This run uses the IHP SG13G2 PDK with a modified .lib file. The gates' delay, capacitance and power values were changed, so the results differ from those of the original IHP SG13G2. The other PDK files (.lef, .gds, wire RC) are unchanged.

==> src/rtl/sdram_burst_writer.sv <==
// Collects upstream words into a one-burst buffer and replays them to the SDRAM
// writer port as an address beat followed by BURST_LENGTH data beats.
module sdram_burst_writer #(
    parameter int ADDR_WIDTH   = 24,
    parameter int DATA_WIDTH   = 16,
    parameter int BURST_LENGTH = 8
) (
    input  logic                  clk,
    input  logic                  rst,
    input  logic                  start_i,
    input  logic [ADDR_WIDTH-1:0] base_addr_i,
    input  logic                  s_valid,
    output logic                  s_ready,
    input  logic [DATA_WIDTH-1:0] s_data,
    input  logic [1:0]            s_dqm,
    input  logic                  s_last,
    output logic                  writer_valid,
    input  logic                  writer_ready,
    output logic [ADDR_WIDTH-1:0] writer_addr,
    output logic [DATA_WIDTH-1:0] writer_data,
    output logic [1:0]            writer_dqm_o,
    output logic                  busy_o,
    output logic [15:0]           burst_cnt_o
);

    localparam int IDX_W = $clog2(BURST_LENGTH);
    localparam int CNT_W = IDX_W + 1;
    localparam logic [CNT_W-1:0]      CNT_LAST   = CNT_W'(BURST_LENGTH - 1);
    localparam logic [IDX_W-1:0]      IDX_LAST   = IDX_W'(BURST_LENGTH - 1);
    localparam logic [ADDR_WIDTH-1:0] ADDR_STEP  = ADDR_WIDTH'(BURST_LENGTH);
    localparam logic [ADDR_WIDTH-1:0] ALIGN_MASK = ~(ADDR_WIDTH'(BURST_LENGTH - 1));

    typedef enum logic [1:0] {
        FILL = 2'd0,
        ADDR = 2'd1,
        DATA = 2'd2
    } state_t;

    state_t                state;
    logic [CNT_W-1:0]      cnt;
    logic [IDX_W-1:0]      idx;
    logic [ADDR_WIDTH-1:0] addr_ptr;
    logic [DATA_WIDTH+1:0] buffer [BURST_LENGTH];

    logic                  accept;
    logic                  start_ok;
    logic                  fill_done;
    logic [ADDR_WIDTH-1:0] ptr_eff;
    logic [IDX_W-1:0]      fetch_idx;
    logic                  fetch_pad;
    logic [DATA_WIDTH+1:0] fetch_word;

    assign s_ready   = (state == FILL) && !rst;
    assign accept    = s_valid && s_ready;
    assign start_ok  = start_i && (state == FILL) && (cnt == '0);
    assign ptr_eff   = start_ok ? (base_addr_i & ALIGN_MASK) : addr_ptr;
    assign fill_done = accept && (s_last || (cnt == CNT_LAST));
    assign busy_o    = (state != FILL) || (cnt != '0);

    // Next beat to present: entry 0 after the address beat, else idx+1; unfilled slots pad with mask 11.
    assign fetch_idx  = (state == ADDR) ? '0 : idx + 1'b1;
    assign fetch_pad  = ({1'b0, fetch_idx} >= cnt);
    assign fetch_word = fetch_pad ? {2'b11, {DATA_WIDTH{1'b0}}} : buffer[fetch_idx];

    always_ff @(posedge clk) begin
        if (accept) begin
            buffer[cnt[IDX_W-1:0]] <= {s_dqm, s_data};
        end
    end

    always_ff @(posedge clk) begin
        if (rst) begin
            state        <= FILL;
            cnt          <= '0;
            idx          <= '0;
            addr_ptr     <= '0;
            burst_cnt_o  <= '0;
            writer_valid <= 1'b0;
            writer_addr  <= '0;
            writer_data  <= '0;
            writer_dqm_o <= 2'b11;
        end else begin
            case (state)
                FILL: begin
                    if (start_ok) begin
                        addr_ptr    <= ptr_eff;
                        burst_cnt_o <= '0;
                    end
                    if (accept) begin
                        cnt <= cnt + 1'b1;
                    end
                    if (fill_done) begin
                        state        <= ADDR;
                        writer_valid <= 1'b1;
                        writer_addr  <= ptr_eff;
                    end
                end
                ADDR: begin
                    if (writer_ready) begin
                        state        <= DATA;
                        idx          <= '0;
                        writer_data  <= fetch_word[DATA_WIDTH-1:0];
                        writer_dqm_o <= fetch_word[DATA_WIDTH+1:DATA_WIDTH];
                    end
                end
                DATA: begin
                    if (writer_ready) begin
                        if (idx == IDX_LAST) begin
                            state        <= FILL;
                            writer_valid <= 1'b0;
                            writer_dqm_o <= 2'b11;
                            cnt          <= '0;
                            addr_ptr     <= addr_ptr + ADDR_STEP;
                            burst_cnt_o  <= burst_cnt_o + 16'd1;
                        end else begin
                            idx          <= idx + 1'b1;
                            writer_data  <= fetch_word[DATA_WIDTH-1:0];
                            writer_dqm_o <= fetch_word[DATA_WIDTH+1:DATA_WIDTH];
                        end
                    end
                end
                default: begin
                    state <= FILL;
                end
            endcase
        end
    end

endmodule

==> config.mk <==
export PLATFORM = ihp-sg13g2
export DESIGN_NAME = sdram_burst_writer
export DESIGN_NICKNAME = d
export VERILOG_FILES = /design/src/rtl/sdram_burst_writer.sv
export SDC_FILE = /design/constraint.sdc
export NUM_CORES = 1
export LEC_CHECK = 0
export ABC_AREA = 1
export BUFFER_PORTS_ARGS = -buffer_cell sg13g2_buf_2
export CAP_MARGIN = 20
export CORE_MARGIN = 24
export CORE_UTILIZATION = 35
export CTS_CLUSTER_DIAMETER = 100
export DETAILED_ROUTE_END_ITERATION = 10
export LIB_FILES = /design/modified/sg13g2_stdcell_typ_1p20V_25C.lib
export PLACE_DENSITY = 0.6
export SLEW_MARGIN = 10
export SYNTH_ARGS = -nofsm -noshare
export SYNTH_HDL_FRONTEND = slang
export SYNTH_SLANG_ARGS = --single-unit
==> constraint.sdc <==
create_clock -name clk -period 2.8 [get_ports clk]
set_input_delay 0.42 -clock clk [delete_from_list [all_inputs] [get_ports clk]]
set_output_delay 0.42 -clock clk [all_outputs]
set_load 0.03 [all_outputs]
==> ihp-sg13g2_excerpts/config.mk <==
# From ihp-sg13g2/config.mk (excerpt)
# A value set with ?= is a default, which the design's own settings replace.
export DONT_USE_CELLS += \
sg13g2_lgcp_1 \
sg13g2_sighold \
sg13g2_slgcp_1 \
sg13g2_dfrbp_2
export IO_PLACER_V ?= Metal2
export IO_PLACER_H ?= Metal3
export CORE_MARGIN ?= 17.5
export PLACE_DENSITY ?= 0.65
export MIN_ROUTING_LAYER    ?= Metal2
export MAX_ROUTING_LAYER    ?= Metal5
==> ihp-sg13g2_excerpts/tech.lef <==
# From ihp-sg13g2/lef/sg13g2_tech.lef (excerpt)
LAYER Metal1
  TYPE ROUTING ;
  DIRECTION HORIZONTAL ;
  PITCH 0.42 ;
  WIDTH 0.16 ;
END Metal1
LAYER Metal2
  TYPE ROUTING ;
  DIRECTION VERTICAL ;
  PITCH 0.48 ;
  WIDTH 0.20 ;
END Metal2
LAYER Metal3
  TYPE ROUTING ;
  DIRECTION HORIZONTAL ;
  PITCH 0.42 ;
  WIDTH 0.20 ;
END Metal3
LAYER Metal4
  TYPE ROUTING ;
  DIRECTION VERTICAL ;
  PITCH 0.48 ;
  WIDTH 0.20 ;
END Metal4
LAYER Metal5
  TYPE ROUTING ;
  DIRECTION HORIZONTAL ;
  PITCH 0.42 ;
  WIDTH 0.20 ;
END Metal5
# From ihp-sg13g2/lef/sg13g2_stdcell.lef (excerpt)
SITE CoreSite
  CLASS CORE ;
  SIZE 0.48 BY 3.78 ;
END CoreSite
==> ihp-sg13g2_excerpts/setRC.tcl <==
# From ihp-sg13g2/setRC.tcl (excerpt)
# Resistance in kohm and capacitance in pF, per um of wire. Final timing uses extracted values instead.
set_layer_rc -layer Metal2 -resistance 2.53519E-03 -capacitance 1.69121E-04
set_layer_rc -layer Metal3 -resistance 1.54329E-03 -capacitance 1.82832E-04
set_layer_rc -layer Metal4 -resistance 6.31424E-04 -capacitance 1.66454E-04
set_layer_rc -layer Metal5 -resistance 6.84051E-04 -capacitance 8.57431E-05
set_wire_rc -signal -resistance 2.07259E-03 -capacitance 1.73072E-04
set_wire_rc -clock -resistance 2.48603E-03 -capacitance 1.44812E-04
==> ihp-sg13g2_excerpts/modified/cells.lib <==
/* modified .lib: these are not the original PDK's values */
/* An excerpt, not the whole library; the values are the modified ones that the flow read. It holds,
   for a selection of cell families, the type with the most total area after synthesis of the first
   run. Some cells of the worst setup path after synthesis of the first run are included. Some of
   that path's arcs have their delay table, with only the index points near the path's slews and
   loads. Where several tables fit an arc's edges, the slowest sets its delay; tables that set no
   delay on this path are left out. Further tables are examples, with their first few index points
   only. Other cells, attributes and tables are omitted. */
/* /design/modified/sg13g2_stdcell_typ_1p20V_25C.lib (modified) */
library (sg13g2_stdcell_typ_1p20V_25C) {
  delay_model : table_lookup;
  capacitive_load_unit (1,pf);
  leakage_power_unit : "1pW";
  time_unit : "1ns";
  voltage_unit : "1V";
  nom_voltage : 1.2;
  power_lut_template (POWER_7x7ds1) {
    variable_1 : input_transition_time;
    variable_2 : total_output_net_capacitance;
  }
  lu_table_template (TIMING_DELAY_7x7ds1) {
    variable_1 : input_net_transition;
    variable_2 : total_output_net_capacitance;
  }
  power_lut_template (passive_POWER_7x1ds1) {
    variable_1 : input_transition_time;
  }
  cell (sg13g2_a21oi_1) {
    area : 9.072;
    cell_leakage_power : 78.9891;
    pin (Y) {
      direction : "output";
      function : "!((A1*A2)+B1)";
      timing () {
        related_pin : "B1";
        timing_sense : negative_unate;
        timing_type : combinational;
        when : "(A1 * !A2)";
        cell_rise (TIMING_DELAY_7x7ds1) {
          index_1 ("0.0186, 0.0966");
          index_2 ("0.001, 0.0234");
          values ( \
            "0.0314188, 0.126296", \
            "0.0507467, 0.151314" \
          );
        }
      }
    }
    pin (A1) {
      direction : "input";
      capacitance : 0.00274267;
      rise_capacitance : 0.00271719;
      fall_capacitance : 0.00276815;
    }
    pin (A2) {
      direction : "input";
      capacitance : 0.00277504;
      rise_capacitance : 0.0028172;
      fall_capacitance : 0.00273288;
    }
    pin (B1) {
      direction : "input";
      capacitance : 0.00261924;
      rise_capacitance : 0.00268341;
      fall_capacitance : 0.00255509;
    }
  }
  cell (sg13g2_buf_1) {
    area : 7.2576;
    cell_leakage_power : 99.2853;
    pin (X) {
      direction : "output";
      function : "A";
    }
    pin (A) {
      direction : "input";
      capacitance : 0.0028066;
      rise_capacitance : 0.00284299;
      fall_capacitance : 0.00277022;
    }
  }
  cell (sg13g2_buf_2) {
    area : 9.072;
    pin (X) {
      direction : "output";
      function : "A";
      timing () {
        related_pin : "A";
        timing_sense : positive_unate;
        timing_type : combinational;
        cell_rise (TIMING_DELAY_7x7ds1) {
          index_1 ("0.0186, 0.0966");
          index_2 ("0.001, 0.0468");
          values ( \
            "0.0599931, 0.135036", \
            "0.100054, 0.176254" \
          );
        }
      }
    }
    pin (A) {
      direction : "input";
      capacitance : 0.00324788;
      rise_capacitance : 0.00330212;
      fall_capacitance : 0.00319364;
    }
  }
  cell (sg13g2_dfrbpq_1) {
    area : 48.9888;
    cell_leakage_power : 245.048;
    pin (Q) {
      direction : "output";
      function : "IQ";
      timing () {
        related_pin : "CLK";
        timing_sense : non_unate;
        timing_type : rising_edge;
        cell_rise (TIMING_DELAY_7x7ds1) {
          index_1 ("0.0186, 0.0966, 0.174");
          index_2 ("0.001, 0.0234");
          values ( \
            "0.151623, 0.214909", \
            "0.188067, 0.251911", \
            "0.212965, 0.276693" \
          );
        }
      }
    }
    pin (CLK) {
      direction : "input";
      capacitance : 0.00246502;
      rise_capacitance : 0.00264272;
      fall_capacitance : 0.00225769;
      internal_power () {
        rise_power (passive_POWER_7x1ds1) {
          index_1 ("0.0186, 0.0966");
          values ( \
            "0.0174539, 0.0168436" \
          );
        }
      }
    }
    pin (D) {
      direction : "input";
      capacitance : 0.00126346;
      rise_capacitance : 0.00125448;
      fall_capacitance : 0.00127245;
    }
    pin (RESET_B) {
      direction : "input";
      capacitance : 0.00452713;
      rise_capacitance : 0.00453597;
      fall_capacitance : 0.00451976;
    }
    ff (IQ,IQN) {
      clear : "RESET_B'";
      clocked_on : "CLK";
      next_state : "D";
    }
  }
  cell (sg13g2_inv_1) {
    area : 5.4432;
    cell_leakage_power : 39.062;
    pin (Y) {
      direction : "output";
      function : "!(A)";
      timing () {
        related_pin : "A";
        timing_sense : negative_unate;
        timing_type : combinational;
        cell_rise (TIMING_DELAY_7x7ds1) {
          index_1 ("0.0186, 0.0966, 0.174");
          index_2 ("0.001, 0.0234, 0.039, 0.0648");
          values ( \
            "0.0168631, 0.0696155, 0.105072, 0.163602", \
            "0.0326634, 0.104451, 0.14132, 0.20004", \
            "0.0405566, 0.132045, 0.173214, 0.234481" \
          );
        }
      }
    }
    pin (A) {
      direction : "input";
      capacitance : 0.00364166;
      rise_capacitance : 0.00370738;
      fall_capacitance : 0.00357595;
    }
  }
  cell (sg13g2_nand2_1) {
    area : 7.2576;
    cell_leakage_power : 43.0602;
    pin (Y) {
      direction : "output";
      function : "!(A*B)";
      timing () {
        related_pin : "A";
        timing_sense : negative_unate;
        timing_type : combinational;
        cell_fall (TIMING_DELAY_7x7ds1) {
          index_1 ("0.0186, 0.0966, 0.174");
          index_2 ("0.001, 0.0234, 0.039");
          values ( \
            "0.0192956, 0.0794509, 0.120245", \
            "0.033876, 0.105983, 0.147313", \
            "0.0420945, 0.128767, 0.172922" \
          );
        }
      }
      internal_power () {
        related_pin : "B";
        rise_power (POWER_7x7ds1) {
          index_1 ("0.0186, 0.0966, 0.174");
          index_2 ("0.001, 0.0234");
          values ( \
            "0.00230178, 0.00247588", \
            "0.00212177, 0.00231524", \
            "0.00225905, 0.00224248" \
          );
        }
      }
    }
    pin (A) {
      direction : "input";
      capacitance : 0.00372285;
      rise_capacitance : 0.00377666;
      fall_capacitance : 0.00366904;
    }
    pin (B) {
      direction : "input";
      capacitance : 0.00384177;
      rise_capacitance : 0.00399388;
      fall_capacitance : 0.00368966;
    }
  }
  cell (sg13g2_nor2_1) {
    area : 7.2576;
    cell_leakage_power : 45.6079;
    pin (Y) {
      direction : "output";
      function : "!(A+B)";
      timing () {
        related_pin : "A";
        timing_sense : negative_unate;
        timing_type : combinational;
        cell_rise (TIMING_DELAY_7x7ds1) {
          index_1 ("0.0186, 0.0966");
          index_2 ("0.001, 0.0234");
          values ( \
            "0.0469816, 0.193667", \
            "0.0734839, 0.228525" \
          );
        }
      }
    }
    pin (A) {
      direction : "input";
      capacitance : 0.00364882;
      rise_capacitance : 0.00361462;
      fall_capacitance : 0.00368302;
    }
    pin (B) {
      direction : "input";
      capacitance : 0.00350287;
      rise_capacitance : 0.00359132;
      fall_capacitance : 0.00341441;
    }
  }
  cell (sg13g2_o21ai_1) {
    area : 9.072;
    cell_leakage_power : 131.706;
    pin (Y) {
      direction : "output";
      function : "!((A1+A2)*B1)";
      timing () {
        related_pin : "A2";
        timing_sense : negative_unate;
        timing_type : combinational;
        cell_fall (TIMING_DELAY_7x7ds1) {
          index_1 ("0.0186, 0.0966");
          index_2 ("0.001, 0.0234, 0.039");
          values ( \
            "0.0389292, 0.132336, 0.195881", \
            "0.0619399, 0.167054, 0.231419" \
          );
        }
      }
      internal_power () {
        related_pin : "B1";
        rise_power (POWER_7x7ds1) {
          index_1 ("0.0186, 0.0966");
          index_2 ("0.001, 0.0234");
          values ( \
            "0.00184697, 0.00240706", \
            "0.00167971, 0.00214965" \
          );
        }
      }
    }
    pin (A1) {
      direction : "input";
      capacitance : 0.00364127;
      rise_capacitance : 0.00374131;
      fall_capacitance : 0.00354123;
    }
    pin (A2) {
      direction : "input";
      capacitance : 0.00360785;
      rise_capacitance : 0.00380974;
      fall_capacitance : 0.00340595;
    }
    pin (B1) {
      direction : "input";
      capacitance : 0.0034664;
      rise_capacitance : 0.00356359;
      fall_capacitance : 0.00336921;
    }
  }
  cell (sg13g2_or2_1) {
    area : 9.072;
    cell_leakage_power : 54.0006;
    pin (X) {
      direction : "output";
      function : "(A+B)";
      timing () {
        related_pin : "A";
        timing_sense : positive_unate;
        timing_type : combinational;
        cell_rise (TIMING_DELAY_7x7ds1) {
          index_1 ("0.0186, 0.0966, 0.174");
          index_2 ("0.001, 0.0234");
          values ( \
            "0.0366384, 0.0795216", \
            "0.0607948, 0.104018", \
            "0.0763731, 0.120162" \
          );
        }
      }
    }
    pin (A) {
      direction : "input";
      capacitance : 0.00291312;
      rise_capacitance : 0.00290197;
      fall_capacitance : 0.00292426;
    }
    pin (B) {
      direction : "input";
      capacitance : 0.0027106;
      rise_capacitance : 0.00277177;
      fall_capacitance : 0.00264942;
    }
  }
  cell (sg13g2_tiehi) {
    area : 7.2576;
    cell_leakage_power : 54.5821;
    pin (L_HI) {
      direction : "output";
      function : "1";
    }
  }
  cell (sg13g2_xnor2_1) {
    area : 14.5152;
    cell_leakage_power : 124.651;
    pin (Y) {
      direction : "output";
      function : "!(A^B)";
      timing () {
        related_pin : "A";
        timing_sense : non_unate;
        timing_type : combinational;
        cell_rise (TIMING_DELAY_7x7ds1) {
          index_1 ("0.0186, 0.0966, 0.174");
          index_2 ("0.001, 0.0234, 0.039");
          values ( \
            "0.0674512, 0.231155, 0.34267", \
            "0.101603, 0.271043, 0.38301", \
            "0.122819, 0.305495, 0.418429" \
          );
        }
      }
    }
    pin (A) {
      direction : "input";
      capacitance : 0.00725211;
      rise_capacitance : 0.00729492;
      fall_capacitance : 0.00720929;
    }
    pin (B) {
      direction : "input";
      capacitance : 0.00656392;
      rise_capacitance : 0.0065914;
      fall_capacitance : 0.00653644;
    }
  }
}
Results with the modified .lib:
## The excerpt's cells in the synthesized netlist of the first run

Instances and area:

| library cell | count | total area (µm²) |
|---|---|---|
| dfrbpq_1 | 236 | 11561.4 |
| nand2_1 | 323 | 2344.2 |
| o21ai_1 | 197 | 1787.2 |
| a21oi_1 | 104 | 943.5 |
| inv_1 | 121 | 658.6 |
| buf_1 | 77 | 558.8 |
| nor2_1 | 11 | 79.8 |
| buf_2 | 7 | 63.5 |
| xnor2_1 | 3 | 43.5 |
| or2_1 | 1 | 9.1 |
| tiehi | 1 | 7.3 |
| types not in the excerpt (15) | 301 | 2884.7 |
| all cells | 1382 | 20941.6 |

## Worst setup path after synthesis of the first run, arc by arc

OpenSTA, ideal clock, no wires.

- Kind: input port to flip-flop
- Arrival at the input port: 0.4200 ns

Arcs:

| library cell | timing arc | transitions | input slew (ns) | output load (pF) | cell delay (ns) | arrival at the output (ns) |
|---|---|---|---|---|---|---|
| buf_2 | A to X | fall to fall | 0.0000 | 0.0147 | 0.0756 | 0.4956 |
| inv_1 | A to Y | fall to rise | 0.0374 | 0.0272 | 0.0868 | 0.5824 |
| nand2_1 | B to Y | rise to fall | 0.0968 | 0.0036 | 0.0460 | 0.6284 |
| inv_1 | A to Y | fall to rise | 0.0301 | 0.0338 | 0.0985 | 0.7268 |
| nand2_1 | A to Y | rise to fall | 0.1176 | 0.0072 | 0.0573 | 0.7841 |
| inv_1 | A to Y | fall to rise | 0.0443 | 0.0337 | 0.1048 | 0.8889 |
| o21ai_1 | B1 to Y | rise to fall | 0.1182 | 0.0117 | 0.1104 | 0.9993 |
| inv_1 | A to Y | fall to rise | 0.0918 | 0.0062 | 0.0479 | 1.0472 |
| buf_2 | A to X | rise to rise | 0.0386 | 0.0335 | 0.1237 | 1.1708 |
| buf_2 | A to X | rise to rise | 0.0840 | 0.0371 | 0.1535 | 1.3244 |
| o21ai_1 | A2 to Y | rise to fall | 0.0922 | 0.0026 | 0.0679 | 1.3922 |
| a21oi_1 | B1 to Y | fall to rise | 0.0548 | 0.0012 | 0.0415 | 1.4337 |

- Arrival: 1.4337 ns
- Required time: 2.6841 ns
- Setup slack: 1.2503 ns

Results with the modified .lib:
==> flow_metrics.py, run 1 <==
metrics = {
    "synth": {
        "ys_top_cells_by_area": "dfrbpq_1, nand2_1, o21ai_1, nand3_1, a21oi_1",
        "avgSynthCellArea_um2": 15.2,
        "yosysTopAreaCellShare": 0.552,
        "synthCells": 1382,
        "synth_warnings": 1,
        "synth_comb_area_leader": "simple AND/OR/NAND/NOR gates",
        "synth-simple-area-share": 0.227,
        "muxShareOfSynthArea": 0,
        "synth.largest_area_cell": "dfrbpq_1",
        "ys_seq_elements": 236,
        "ys_types": 26,
        "synthXorXnorAreaFrac": 0.00347,
        "synth.cell_area_um2": 20900,
        "synth_compound_area_frac": 0.146,
        "ys_seq_area_frac": 0.552,
    },
    "die": {
        "die_w_um": 293,
        "initial_core_util": 0.354,
        "fp.coreArea_um2": 59100,
        "num_tap_cells": 0,
        "boundaryPins": 109,
        "die_y_um": 293,
        "num_rows": 64,
        "die-area_um2": 85600,
    },
    "placed_design": {
        "gp_congestion": 0.528,
        "place_hpwl_mm": 32.0,
        "place_area_um2": 23700,
        "place_ws_ps": 825,
        "port_buffers": 105,
    },
    "cts": {
        "root_buffer": "buf_8",
        "htreeDepth": 3,
        "clk_pin_slew_ps": 30,
        "cts_hold_buf": 0,
        "clockBufferDepth": 3,
        "cts_resized": 0,
        "cts_sinks": 236,
        "postCtsSetupBuffers": 0,
        "clk_latency_ps": 340,
        "cts_tree": "done",
        "cts_buffers": 39,
    },
    "setup_path": {
        "slowest_stage": "buf_1",
        "crit_buf_inv": 5,
        "cp_top_family": "buffers and inverters",
        "worst-setup-path-type": "reg -> reg",
        "crit_required_ps": 3020,
        "crit_chain": "nand3_1, nand2_1, inv_1, nand2_1, buf_1, a21oi_1, a22oi_1, nand2_1, inv_1, buf_1, buf_1, nand3_1, a21oi_1",
        "cp-end-kind": "flip-flop",
        "worstPathMaxFanout": 8,
        "slowest_delay_ps": 280,
        "arrival_ps": 2210,
        "cp-start-kind": "flip-flop",
        "r2r_slack_ps": 810,
    },
    "timing": {
        "setup_ws_ps": 807,
        "period_needed_ps": 1990,
        "max-slew-margin-rel": 0.816,
        "whs_ps": 250,
        "worst_pin_slew_ps": 462,
        "finClkSkew_ps": 9.59,
        "fin_crit_sh": 0.712,
        "drv_fanout": 0,
        "hold_viol": 0,
        "rsz0062_at_grt": "false",
        "timing.fmax_mhz": 502,
        "final_max_slew_viol_count": 0,
        "finalSetupTns_ps": 0,
        "setup_viol": 0,
    },
    "drt": {
        "wl_metal4_um": 771,
        "highest_layer": "Metal5",
        "drt-initial-drc-count": 424,
        "wl_metal3_mm": 19.5,
        "routed_wl_mm": 41.8,
        "routed_via_density": 5.43,
        "vias": 9725,
        "ant_nets": 0,
        "drt-pass1-iter-count": 5,
        "drc": 0,
        "route.detailed.wl_per_inst_um": 23.3,
        "drt-metal2-wl_mm": 21.5,
    },
    "global_route": {
        "grt_pass1_wl_mm": 64.1,
        "grt_pass1_vias": 9785,
        "grt_max_degree": 9,
        "antenna_found_initial": 0,
        "grt.overflow.total": 0,
        "grt.total_usage": 0.0631,
    },
    "power_and_ir_drop": {
        "max-vdd-ir-drop_mv": 18.2,
        "p_leak_nw": 2000,
        "p_per_area_nw_per_um2": 483,
        "total_power_w": 0.0123,
    },
    "worst_hold_path": {
        "hold_class": "reg -> reg",
    },
    "layout": {
        "nets": 1837,
        "final_area_um2": 25400,
        "fillers": 3681,
        "area_delta_synth_final_pct": 21.4,
        "diodes": 0,
        "drive_gt1_frac": 0.0978,
    },
    "status": {
        "outcome": "complete, no violations",
    },
    "run": {
        "maxCapViolations": 0,
    },
}
[routing by layer]
metal	global-route usage	vias to the layer above
Metal5	0	-
Metal4	0	4
Metal3	0.107	132
Metal2	0.149	4284
Metal1	-	5305
[worst min-delay path, cell delays in order (launching register included)]
cell,delay (ps)
dfrbpq_1,170
nand3_1,30
inv_1,20
[state kept, by name (all words and copies together), names as in the netlist, 3 cells and up]
name	cells
buffer	144
addr_ptr	24
writer_addr	24
burst_cnt_o	16
writer_data	16
cnt	4
idx	3
[Yosys cell counts, drive strengths merged]
cell	count
or2	1
nor3	7
nand2	328
a221oi	2
a21oi	105
nand2b	75
tiehi	1
xnor2	3
inv	137
xor2	2
nand3b	2
a21o	18
o21ai	197
dfrbpq	236
buf	88
nand3	150
nor2	12
nand4	12
a22oi	6
[final timing paths]
path         cells after the start        start              end
max                             13       idx[0]  writer_data[15]
min                              2  addr_ptr[2]      addr_ptr[2]
max reg2reg                     13       idx[0]  writer_data[15]
min reg2reg                      2  addr_ptr[2]      addr_ptr[2]
[through the flow]
stage / cells / utilization
finish: 1790 / 0.430
CTS: 1790 / 0.430
detailed placement: 1748 / 0.402
global placement: 1748 / 0.402
floorplan: 1617 / -
global route: 1790 / 0.430
[placed cells by master, fill, tap and decap left out, drive strengths merged]
master  count
a21oi     105
nor3        7
a21o       18
a22oi       6
tiehi     236
nand4      12
a221oi      2
nand3b      2
inv       137
buf       261
dfrbpq    236
nor2       12
nand2b     75
or2         1
o21ai     197
xnor2       3
nand3     150
xor2        2
nand2     328
[layout make-up]
cell class / count / area [um2] / share of cell area
Timing Repair Buffer: 219 / 1790 / 0.0704
Multi-Input combinational cell: 920 / 7900 / 0.311
Tie cell: 236 / 1710 / 0.0674
Inverter: 137 / 775 / 0.0305
Sequential cell: 236 / 11600 / 0.455
Clock buffer: 42 / 1690 / 0.0664
[kinds of logic after synthesis]
group	after synthesis
compound gates	328
xor+xnor	5
flops	236
simple gates	587
buf+inv	225
other cells	1
[power breakdown]
part / switching (W) / internal (W) / total (W)
sequential: 0.000119 / 0.00783 / 0.00795
combinational: 0.000420 / 0.000302 / 0.000723
clock: 0.00104 / 0.00257 / 0.00361
total: 0.00158 / 0.0107 / 0.0123
(Power assumes the default switching activity.)
==> run 2: changes to the inputs <==
clock period = 2.08 ns   (was 2.8 ns; I/O delays follow)
Results with the modified .lib:
==> flow_metrics.py, run 2 (same netlist as run 1, synthesis figures left out) <==
metrics = {
    "timing": {
        "worst_pin_slew_ps": 476,
        "drv_fanout": 0,
        "hold_viol": 0,
        "final_max_slew_viol_count": 0,
        "finalSetupTns_ps": 0,
        "max-slew-margin-rel": 0.810,
        "rsz0062_at_grt": "false",
        "fin_crit_sh": 0.888,
        "finClkSkew_ps": 8.94,
        "timing.fmax_mhz": 541,
        "setup_viol": 0,
        "period_needed_ps": 1850,
        "whs_ps": 162,
    },
    "setup_path": {
        "arrival_ps": 2070,
        "slowest_delay_ps": 270,
        "cpMostUsedCell": "nand2_1",
        "cp-start-kind": "flip-flop",
        "reg2reg_from": "idx[0]",
        "crit_chain": "a21o_1, nand2_1, inv_1, nand2_1, inv_1, buf_1, buf_1, nand2_1, nand3_1, a21o_1, nand3_1, a21oi_1",
        "r2r_slack_ps": 230,
        "cp_top_family": "buffers and inverters",
        "reg2reg_to": "writer_data[9]",
        "crit_buf_inv": 4,
        "rr_worst_depth": 12,
        "slowest_stage": "dfrbpq_1",
        "cp-end-kind": "flip-flop",
        "crit_required_ps": 2300,
        "worstPathMaxFanout": 8,
        "worst-setup-path-type": "reg -> reg",
    },
    "placed_design": {
        "gp_congestion": 0.529,
        "place_area_um2": 23900,
        "dp_cells": 1760,
        "port_buffers": 105,
        "place_hpwl_mm": 32.4,
    },
    "worst_hold_path": {
        "hold-path-endpoint": "addr_ptr[9]",
        "whs_path_depth": 3,
        "hold_class": "in -> reg",
        "holdCritStartpoint": "base_addr_i[9]",
    },
    "layout": {
        "final_cell_mix": "nand2_1, dfrbpq_1, tiehi",
        "largest_reg_flops": 144,
        "final_area_um2": 25600,
        "area_delta_synth_final_pct": 22.1,
        "final_cells": 1802,
        "final_common_cell": "nand2_1",
        "fillers": 3696,
        "diodes": 0,
        "final_util": 0.432,
        "drive_gt1_frac": 0.102,
        "nets": 1849,
    },
    "die": {
        "die-area_um2": 85600,
        "initial_core_util": 0.354,
        "num_rows": 64,
        "num_tap_cells": 0,
        "die_y_um": 293,
        "fp.coreArea_um2": 59100,
        "boundaryPins": 109,
        "die_w_um": 293,
    },
    "drt": {
        "routed_wl_mm": 42.2,
        "vias": 9781,
        "drt-pass1-iter-count": 5,
        "routed_via_density": 5.43,
        "drt-initial-drc-count": 359,
        "route.detailed.wl_per_inst_um": 23.4,
        "drc": 0,
        "ant_nets": 0,
    },
    "global_route": {
        "grt.overflow.total": 0,
        "grt_pass1_vias": 9892,
        "grt.total_usage": 0.0644,
        "grt_max_degree": 9,
        "grt_pass1_wl_mm": 65.4,
        "antenna_found_initial": 0,
    },
    "cts": {
        "clk_pin_slew_ps": 30,
        "cts_resized": 0,
        "postCtsSetupBuffers": 0,
        "cts_sinks": 236,
        "cts_hold_buf": 0,
        "cts_tree": "done",
        "clockBufferDepth": 3,
        "htreeDepth": 3,
        "root_buffer": "buf_8",
        "clk_latency_ps": 340,
        "cts_buffers": 39,
    },
    "power_and_ir_drop": {
        "max-vdd-ir-drop_mv": 14.8,
        "p_per_area_nw_per_um2": 647,
        "p_leak_nw": 1990,
    },
    "status": {
        "outcome": "complete, no violations",
    },
    "run": {
        "maxCapViolations": 0,
    },
}
## run 2: cell count changes in the layout (fill, tap and decap cells not counted), sizes merged
cell,change
buf,+12
## run 2: how the worst max path moves through the flow
stage	startpoint	to	slack (ps)	cells after the start
finish	idx[0]	writer_data[9]	230	12
global route	idx[0]	writer_data[10]	60	12
CTS	idx[0]	writer_data[9]	230	12
detailed placement	idx[0]	writer_data[9]	240	12
global placement	idx[0]	writer_data[9]	290	12
floorplan	rst	writer_addr[18]	640	12
## run 2: worst reg2reg max path: stages (launching register included)
cell	delay, ps
dfrbpq_1	270
a21o_1	110
nand2_1	150
inv_1	70
nand2_1	120
inv_1	190
buf_1	240
buf_1	220
nand2_1	60
nand3_1	30
a21o_1	80
nand3_1	110
a21oi_1	60
## run 2: metal layers
metal | up-vias | routed length [um] | GRT usage
Metal4 | 0 | 727 | 0
Metal2 | 4301 | 21900 | 0.154
Metal3 | 149 | 19500 | 0.108
Metal5 | - | 0 | 0
Metal1 | 5331 | - | -
## run 2: final cells by class
type                       count  area, um2  share of cell area
inverter                     137        775              0.0303
timing repair buffer         231       1920              0.0752
sequential                   236      11600               0.452
tie                          236       1710              0.0670
multi-input combinational    920       7900               0.309
clock buffer                  42       1690              0.0660
## run 2: through the flow
| step | power [W] | worst slack [ps] |
|---|---|---|
| after detailed placement | 0.0118 | 245 |
| after CTS | 0.0166 | 228 |
| after global placement | 0.0117 | 292 |
| after global routing | 0.0169 | 58.5 |
| after floorplan | 0.0115 | 638 |
| final | 0.0165 | 232 |
## run 2: power breakdown
part           switching (W)  internal [W]
Combinational       0.000564      0.000412
Sequential          0.000160        0.0105
Clock                0.00141       0.00345
Total                0.00213        0.0144
